===== config.mk =====
export PLATFORM = asap7
export DESIGN_NAME = mem_port_arbiter
export DESIGN_NICKNAME = d
export VERILOG_FILES = /design/src/rtl/mem_port_arbiter.sv
export SDC_FILE = /design/constraint.sdc
export NUM_CORES = 1
export LEC_CHECK = 0
export ABC_AREA = 1
export BUFFER_PORTS_ARGS = -buffer_cell BUFx4_ASAP7_75t_R
export CAP_MARGIN = 20
export CORE_MARGIN = 1.5
export CORE_UTILIZATION = 56
export CORNER = WC
export DETAILED_ROUTE_END_ITERATION = 8
export PLACE_DENSITY = 0.92
export SLEW_MARGIN = 10
export SYNTH_ARGS = -nofsm -noshare
export SYNTH_HDL_FRONTEND = slang
export SYNTH_SLANG_ARGS = --single-unit

===== constraint.sdc =====
# times in ps, capacitances in fF
create_clock -name clk -period 580 [get_ports clk]
set_input_delay 29 -clock clk [delete_from_list [all_inputs] [get_ports clk]]
set_output_delay 29 -clock clk [all_outputs]
set_load 2 [all_outputs]

===== src/rtl/mem_port_arbiter.sv =====
// Arbiter sharing one single-ported memory between instruction fetch (I,
// read-only) and load/store (D, read/write). D has priority, but I is
// guaranteed a grant after at most D_STREAK_MAX consecutive D grants.
// Each access times out after TIMEOUT bus cycles without m_ready.
module mem_port_arbiter #(
    parameter int ADDR_W       = 32,
    parameter int DATA_W       = 32,
    parameter int D_STREAK_MAX = 4,
    parameter int TIMEOUT      = 15
) (
    input  logic              clk,
    input  logic              clrn,
    // instruction fetch port
    input  logic              i_req,
    input  logic [ADDR_W-1:0] i_addr,
    output logic [DATA_W-1:0] i_rdata,
    output logic              i_ack,
    output logic              i_stall,
    // load/store port
    input  logic              d_req,
    input  logic              d_we,
    input  logic [ADDR_W-1:0] d_addr,
    input  logic [DATA_W-1:0] d_wdata,
    output logic [DATA_W-1:0] d_rdata,
    output logic              d_ack,
    output logic              d_stall,
    // memory port
    output logic              m_req,
    output logic              m_we,
    output logic [ADDR_W-1:0] m_addr,
    output logic [DATA_W-1:0] m_wdata,
    input  logic [DATA_W-1:0] m_rdata,
    input  logic              m_ready,
    // status
    output logic              err,
    output logic              busy
);

    typedef enum logic [1:0] {IDLE, BUS_I, BUS_D} state_t;

    localparam logic [3:0] SMAX     = 4'(D_STREAK_MAX);
    localparam logic [7:0] TMO_LAST = 8'(TIMEOUT - 1);

    state_t     state, state_nxt;
    logic [3:0] streak;
    logic [7:0] tcnt;

    logic i_req_m, d_req_m, d_win, i_win, tmo_hit;

    // Arbitration terms; a requester in its ack cycle is masked so its
    // still-held request is not granted a second time.
    always_comb begin
        i_req_m = i_req & ~i_ack;
        d_req_m = d_req & ~d_ack;
        d_win   = d_req_m & (~i_req_m | (streak < SMAX));
        i_win   = ~d_win & i_req_m;
        tmo_hit = (tcnt == TMO_LAST);
    end

    // State register.
    always_ff @(posedge clk or negedge clrn) begin
        if (!clrn) state <= IDLE;
        else       state <= state_nxt;
    end

    // Next-state: grant from IDLE, return to IDLE on ready or timeout.
    always_comb begin
        state_nxt = state;
        unique case (state)
            IDLE: begin
                if (d_win)      state_nxt = BUS_D;
                else if (i_win) state_nxt = BUS_I;
            end
            BUS_I, BUS_D: begin
                if (m_ready || tmo_hit) state_nxt = IDLE;
            end
            default: state_nxt = IDLE;
        endcase
    end

    // Memory-side registers, acks, read data capture and the two counters.
    always_ff @(posedge clk or negedge clrn) begin
        if (!clrn) begin
            m_req   <= 1'b0;
            m_we    <= 1'b0;
            m_addr  <= '0;
            m_wdata <= '0;
            i_ack   <= 1'b0;
            d_ack   <= 1'b0;
            i_rdata <= '0;
            d_rdata <= '0;
            err     <= 1'b0;
            streak  <= '0;
            tcnt    <= '0;
        end else begin
            i_ack <= 1'b0;
            d_ack <= 1'b0;
            err   <= 1'b0;
            unique case (state)
                IDLE: begin
                    if (d_win) begin
                        m_req   <= 1'b1;
                        m_we    <= d_we;
                        m_addr  <= d_addr;
                        m_wdata <= d_wdata;
                        tcnt    <= '0;
                        if (!i_req_m)          streak <= '0;
                        else if (streak != SMAX) streak <= streak + 4'd1;
                    end else if (i_win) begin
                        m_req  <= 1'b1;
                        m_we   <= 1'b0;
                        m_addr <= i_addr;
                        tcnt   <= '0;
                        streak <= '0;
                    end
                end
                BUS_I, BUS_D: begin
                    if (m_ready) begin
                        m_req <= 1'b0;
                        if (state == BUS_I) begin
                            i_ack   <= 1'b1;
                            i_rdata <= m_rdata;
                        end else begin
                            d_ack <= 1'b1;
                            if (!m_we) d_rdata <= m_rdata;
                        end
                    end else begin
                        tcnt <= tcnt + 8'd1;
                        if (tmo_hit) begin
                            // abort: ack with err, read data left untouched
                            m_req <= 1'b0;
                            err   <= 1'b1;
                            if (state == BUS_I) i_ack <= 1'b1;
                            else                d_ack <= 1'b1;
                        end
                    end
                end
                default: ;
            endcase
        end
    end

    // Combinational status outputs.
    always_comb begin
        busy    = (state != IDLE);
        i_stall = i_req & ~i_ack;
        d_stall = d_req & ~d_ack;
    end

endmodule


Word-level counts from Yosys, hierarchy flattened
Cells that the tools add are included.
{ "word_totals": {"regBits": 147, "word_cells": 81, "out_inout_bits": 136} }
{ "op_classes": {"mux": 32, "n_lt_le_gt_ge": 1, "eq_ne": 9, "n_reduce_logical": 14, "add_sub_neg": 2, "n_bitwise": 11} }
{ "ops": {"columns": ["cell", "n"], "rows": [
  ["2-to-1 mux 32 bit", 2],
  ["2-to-1 mux 8 bit", 3],
  ["2-to-1 mux 1 bit", 17],
  ["2-to-1 mux 4 bit", 4],
  ["case mux 8 bit (2 select lines)", 1],
  ["AND reduction 3 bit", 4],
  ["adder 8 x 1 -> 8 bit, second input constant", 1],
  ["equality test 8 x 4 -> 1 bit, second input constant", 1],
  ["2-to-1 mux 2 bit", 3],
  ["inequality test 3 bit, second input constant", 2],
  ["inverter 1 bit", 6],
  ["AND reduction 2 bit", 3],
  ["nonzero test 2 bit", 3],
  ["adder 4 x 1 -> 4 bit, second input constant", 1],
  ["AND 1 bit", 4],
  ["less-than comparator 4 x 3 -> 1 bit, second input constant", 1],
  ["inequality test 2 bit, second input constant", 2],
  ["inequality test 4 x 3 -> 1 bit, second input constant", 1],
  ["case mux 2 bit (2 select lines)", 1],
  ["AND reduction 4 bit", 1],
  ["inequality test 3 x 2 -> 1 bit, second input constant", 1],
  ["equality test 2 x 1 -> 1 bit, second input constant", 1],
  ["equality test 2 bit, second input constant", 1],
  ["zero test 2 bit", 1],
  ["other kinds (4)", 4]
]} }

Depth between registers and ports, before layout
Gate-level depths: netlist of run 1.
{ "logic_depth": {"word_depth": 10, "depth_mapped": 7} }

Worst setup path before layout of run 1
OpenSTA, ideal clock, no wires.
{ "synth_path": {"kind": "reg2reg", "from": "register state[1]", "to": "register tcnt[7]", "path_slack_ps": 200.8, "arrival_ps": 343.8, "required_time_ps": 544.6, "setup_ps": 35.4, "stages_incl_launch_ff": 7, "period_less_slack_ps": 379.2, "path_cell_list": "DFFASRHQNx1 > XOR2x2 > NAND2x1 > NAND2x2 > NAND2x1 > AND2x2 > NOR2x2"} }
{ "synth_via": {"elab_chain_cells": 4, "word_cells_on_any_way": 9} }
{ "synth_rtl": {"columns": ["item", "line", "text"], "rows": [
  ["start: declaration", "44", "state_t state, state_nxt;"],
  ["start signal: assignment", "63", "else state <= state_nxt;"],
  ["equality test 2 x 1 -> 1 bit / equality test 2 bit (equally long branches)", "99", "unique case (state)"],
  ["OR reduction 2 bit", "99", null],
  ["inequality test 2 bit (no line) / nonzero test 2 bit (equally long branches)", null, null],
  ["AND reduction 3 bit (no line)", null, null],
  ["end signal: assignment", "128", "tcnt <= tcnt + 8'd1;"],
  ["end: declaration", "46", "logic [7:0] tcnt;"]
]} }
Parallel ways exist; a longest one is shown, timed or not.
A chain may end at the register's enable or synchronous reset.

Worst setup path after layout of run 1
{ "layout_path": {"from": "register i_ack", "to": "register m_addr[15]"} }
{ "layout_via": {"elab_chain_cells": 9, "word_cells_on_any_way": 10} }
{ "layout_rtl": {"columns": ["item", "line", "text"], "rows": [
  ["start: declaration", "17", "output logic i_ack,"],
  ["start signal: assignment", "88", "i_ack <= 1'b0;"],
  ["start signal: assignment", "96", "i_ack <= 1'b0;"],
  ["start signal: assignment", "121", "i_ack <= 1'b1;"],
  ["inverter 1 bit (*)", "53", "i_req_m = i_req & ~i_ack;"],
  ["AND 1 bit (*)", "53", null],
  ["inverter 1 bit", "55", "d_win = d_req_m & (~i_req_m | (streak < SMAX));"],
  ["OR 1 bit", "55", null],
  ["AND 1 bit", "55", null],
  ["inverter 1 bit", "56", "i_win = ~d_win & i_req_m;"],
  ["AND 1 bit", "56", null],
  ["nonzero test 2 bit (no line)", null, null],
  ["AND reduction 2 bit (no line)", null, null],
  ["end signal: assignment", "104", "m_addr <= d_addr;"],
  ["end signal: assignment", "112", "m_addr <= i_addr;"],
  ["end: declaration", "30", "output logic [ADDR_W-1:0] m_addr,"]
]} }
Mark *: on every way between the ends. The rest lies on a longest branch, timed or not.

==> flow_summary.yaml, run 1 <==
min_path:
  min_path_type: "input port to register"
clock_network:
  clk_latency_ps: 127
  cts.clk_slew.worst_paths_ps: 27
  cts_made_buffers: 17
  numClockSinks: 146
  cts.htree.levels: 4
  clockRootBuffer: "BUFx4"
  cts_buffer_depth: 2
  cts_tree: "built"
  cts_setup_buffers: 0
  holdBufCountCts: 256
power_and_ir_drop:
  p_leak_nw: 1756
  p_per_area_nw_per_um2: 9071
  pwr-share-comb_pct: 54.1
  seq_power_share_pct: 31.0
  switching_power_mw: 0.6441
  internal_power_mw: 0.8943
  clockPowerShare_pct: 14.9
  vdd_ir_drop_max_uv: 4596
  swShare_pct: 41.82
  power_mw: 1.540
final_layout:
  fin_util_pct: 94.68
  num_antenna_cells: 0
  fin_nets: 1628
  drive_gt1_share_pct: 44.72
  final_common_cell: "BUFx2"
  fillers: 358
  final_cell_mix: "BUFx2, BUFx4, INVx1"
  areaGrowthSynthToFinish_pct: 63.85
  final_cells: 1605
critical_path:
  crit_path_max_fanout: 50
  worstPathBufferInverterCount: 3
  path_class: "register to register"
  cp.arrival_ps: 623
  critPathMaxStageDelay_ps: 130
  critPathCaptureType: "register"
  crit_chain: "NAND2x2 -> OAI21x1 -> BUFx3 -> NOR2x1 -> BUFx2 -> OAI22x1 -> BUFx2"
  cp-start-kind: "register"
  path_delay_family: "buffers and inverters"
  slowest_stage: "BUFx3"
  crit_required_ps: 673
  cp_common_cell: "BUFx2"
placed_design:
  place.gp.congestion: 0.5703
  pre_cts_ws_ps: 151.3
  place_hpwl_um: 1917
  io_buffers: 269
  placed_cells_incl_taps: 1232
synth:
  syn_area_sq_um: 103.6
  ys_types: 27
  avgSynthCellArea_sq_um: 0.1389
  yosysWarningCount: 1
  seq_area_frac_synth_pct: 53.41
  synth-seq-cells: 146
  synth_largest_area_cell: "DFFASRHQNx1"
  ys_top_cells_by_area: "DFFASRHQNx1, NOR2x1, INVx1, OAI21x1, AO21x1"
  netlist_instances: 746
  synth.top_cell.area_share_pct: 53.41
floorplan:
  die_w_um: 16.60
  die_area_sq_um: 275.6
  start_util_pct: 57.79
  rows: 49
  core_sq_um: 179.3
  io_pins: 270
  die_height_um: 16.60
timing:
  finalHoldViolCount: 0
  fin_skew_ps: 9.457
  post-route-min-period_ps: 530.4
  setup_viol: 0
  tns_ps: 0
  relSlewSlack_pct: -4.118
  fmax_mhz: 1885
  setup_slack_ps: 49.56
  rsz0062_at_grt: "false"
  fin_crit_sh_pct: 91.46
  tightestPinTransition_ps: 333.2
  drv_slew: 26
drt:
  drt_pass1_iterations: 5
  via_count: 11410
  via_per_inst: 7.108
  first_iter_violations: 384
  wire_per_inst_um: 2.963
  antenna_left: 0
  drc: 0
  drt_wl_total_um: 4756
global_route:
  grt_pass1_wl_um: 5722
  first_global_vias: 9781
  grt_overflow_total: 0
  grt_max_degree: 97
  grt_use_total_pct: 16.64
outcome:
  violations: "slew limit"
  outcome: "complete, but fails checks"
job:
  drv_cap: 0
## tightest hold or removal path, stage by stage
cell and delay (ps):
BUFx2 25, BUFx4 38, BUFx2 30, AO21x1 31
## power by group through the flow
stage	combinational (mW)	sequential, mW	clock, mW
after floorplan	0.440	0.455	0
after global placement	0.676	0.461	0
after detailed placement	0.684	0.464	0
after CTS	0.746	0.459	0.220
after global routing	0.852	0.480	0.234
final	0.833	0.478	0.230
## sequential cells by signal, indices dropped and copies added (netlist names), 2 cells and up
signal / count
d_rdata: 32
i_rdata: 32
m_addr: 32
m_wdata: 32
tcnt: 8
streak: 3
state: 2
## kinds of logic after synthesis
logic type / count (synthesis) / share of synthesized area, %
other: 1 / 0.04221
xor gates and xnor gates: 2 / 0.3096
buffers and inverters: 244 / 11.79
DFF: 146 / 53.41
and+or+nand+nor: 145 / 12.64
AOI/OAI and AO/OA: 208 / 21.81
## Yosys cell counts
cell type,count
AND2x2,5
TIEHIx1,1
NAND2x1,9
AOI22x1,1
BUFx2,21
BUFx6f,2
NAND2x2,3
BUFx4f,2
INVx1,205
INVx3,2
OAI22x1,35
NOR2x1,115
XOR2x2,2
OA21x2,4
AND2x4,1
DFFASRHQNx1,146
AND3x1,4
AO21x1,92
AOI21x1,3
AND4x1,3
OR2x2,1
OR3x1,2
BUFx3,12
OA22x2,1
NOR3x1,1
NOR2x2,1
OAI21x1,72
## area by class of cell
cell class                 count  area, sq um  area share, %
clock buffer                  17        3.368          1.984
tap                           98        2.858          1.683
inverter                     207        9.127          5.376
multi-input combinational    355        36.01          21.21
clock inverter                15        3.178          1.872
tie                          146        6.386          3.761
timing repair buffer         621        53.51          31.52
sequential                   146        55.35          32.60
## final timing paths
check	startpoint	end	slack (ps)	cells after the start
worst max-delay path	i_ack	m_addr[15]	50	7
worst min-delay path	m_rdata[16]	i_rdata[16]	4	4
worst max register to register	i_ack	m_addr[15]	50	7
worst min register to register	m_req	m_req	87	1
max in group asynchronous	clrn	i_rdata[9]	432	5
min in group asynchronous	clrn	i_rdata[28]	9	5
## metrics by stage
step	area (sq um)	hold WS, ps
detailed placement	138.3	73.06
CTS	163.6	-53.31
floorplan	110.0	0.7522
global route	169.8	-0.6902
finish	169.8	3.550
global placement	138.3	72.20
## metal layers
layer	vias up	wire length [um]	part of all wire (%)	GRT usage, %
M1	3612	-	-	-
M2	5792	1096	23	29.74
M3	1696	2426	51	36.08
M4	306	811	17	8.351
M5	2	419	8.8	7.037
M6	0	1	0.021	0
M7	-	0	0	0
Power figures use the tool's default switching activity.
==> run 2: changes to the inputs <==
Settings changed: CORE_UTILIZATION 56 to 57, CTS_BUF_LIST from default to BUFx2_ASAP7_75t_R BUFx4_ASAP7_75t_R BUFx8_ASAP7_75t_R, GPL_ROUTABILITY_DRIVEN from default to 0, PLACE_DENSITY 0.92 to 0.93.
==> flow_summary.yaml, run 2 (synthesis results as in run 1) <==
floorplan:
  rows: 49
  die_w_um: 16.48
  die_area_sq_um: 271.7
  io_pins: 270
  start_util_pct: 58.25
  core_sq_um: 177.9
  die_height_um: 16.48
drt:
  antenna_left: 0
  first_iter_violations: 418
  drt_pass1_iterations: 4
  via_per_inst: 6.912
  wire_per_inst_um: 2.725
  via_count: 10630
  drc: 0
  drt_wl_total_um: 4191
placed_design:
  io_buffers: 269
  place_hpwl_um: 1919
  placed_cells_incl_taps: 1233
  placed_cell_area_sq_um: 138.5
timing:
  setup_viol: 0
  fin_skew_ps: 9.217
  tns_ps: 0
  rsz0062_at_grt: "false"
  drv_slew: 0
  finalHoldViolCount: 0
  post-route-min-period_ps: 506.9
  fmax_mhz: 1973
  relSlewSlack_pct: 16.01
  fin_crit_sh_pct: 87.39
  tightestPinTransition_ps: 268.8
critical_path:
  rrSetupSlack_ps: 73
  slowest_stage: "BUFx3"
  critPathMaxStageDelay_ps: 126
  path_class: "register to register"
  crit_path_max_fanout: 50
  cp.arrival_ps: 593
  crit_chain: "NAND2x2 -> OAI21x1 -> BUFx3 -> NOR2x1 -> OAI22x1 -> BUFx2"
  cp-start-kind: "register"
  crit_required_ps: 666
  critPathCaptureType: "register"
  path_delay_family: "buffers and inverters"
  worstPathBufferInverterCount: 2
power_and_ir_drop:
  vdd_ir_drop_max_uv: 3414
  power_mw: 1.462
  p_per_area_nw_per_um2: 8976
  p_leak_nw: 1667
clock_network:
  clockRootBuffer: "BUFx4"
  cts_made_buffers: 17
  cts_tree: "built"
  numClockSinks: 146
  cts_buffer_depth: 2
  clk_latency_ps: 119
  cts.clk_slew.worst_paths_ps: 29
  cts.htree.levels: 4
final_layout:
  final_common_cell: "BUFx2"
  areaGrowthSynthToFinish_pct: 57.14
  final_cell_mix: "BUFx2, BUFx4, INVx1"
  finalInstanceArea_sq_um: 162.8
  num_antenna_cells: 0
  fillers: 444
  fin_nets: 1561
  drive_gt1_share_pct: 42.15
  final_cells: 1538
job:
  drv_cap: 0
global_route:
  grt_max_degree: 80
  first_global_vias: 9755
  grt_use_total_pct: 16.92
  grt_overflow_total: 0
  grt_pass1_wl_um: 5599
outcome:
  outcome: "finished, final reports clean"
min_path:
  min_path_type: "input port to register"
[run 2: worst paths after layout]
path | cells past startpoint | start | endpoint
worst max-delay path | 6 | i_ack | m_addr[22]
max in group asynchronous | 5 | clrn | i_rdata[13]
worst max register to register | 6 | i_ack | m_addr[22]
worst min register to register | 1 | m_req | m_req
worst min-delay path | 5 | i_addr[14] | m_addr[14]
min in group asynchronous | 5 | clrn | d_rdata[1]
[run 2: area by class of cell]
cell class,instances,area [sq um],area share (%)
Inverter,207,9.127,5.605
Sequential cell,146,55.35,33.99
Timing Repair Buffer,554,48.81,29.98
Tap cell,98,2.858,1.755
Clock buffer,21,3.295,2.024
Tie cell,146,6.386,3.922
Multi-Input combinational cell,355,36.01,22.12
Clock inverter,11,0.9914,0.6089
[run 2: tightest hold or removal path: cells and delay by family]
kind                   cells  cell delay (ps)
AOI/OAI and AO/OA          2               43
buffers and inverters      3               76
[run 2: per-stage QoR]
stage | hold slack [ps] | utilization (%) | setup WS [ps]
after floorplan | 0.7522 | - | 200.8
after global placement | 64.77 | 77.88 | 144.9
after detailed placement | 66.52 | 77.88 | 131.5
after CTS | -1.423 | 90.75 | 94.94
after global routing | -2.138 | 91.53 | 71.79
final | 4.286 | 91.53 | 73.12
[run 2: routing by layer]
metal	vias up	wire length, um	track usage, %
M7	-	4	0.1916
M2	5467	1032	31.54
M1	3478	-	-
M6	2	0	0.02344
M3	1431	2171	36.76
M4	249	706	7.238
M5	4	274	6.946
[run 2: report_power, final]
| group | leakage, nW | internal, mW | switching, mW |
|---|---|---|---|
| clock | 76.8 | 0.0919 | 0.0999 |
| combinational | 1250 | 0.379 | 0.415 |
| sequential | 338 | 0.390 | 0.0848 |
| total | 1670 | 0.860 | 0.600 |
[run 2: timing repair]
| item | in CTS | in global routing |
|---|---|---|
| hold buffers | 254 | 19 |
| setup buffers | 0 | 0 |
| hold endpoints to repair | 214 | 19 |
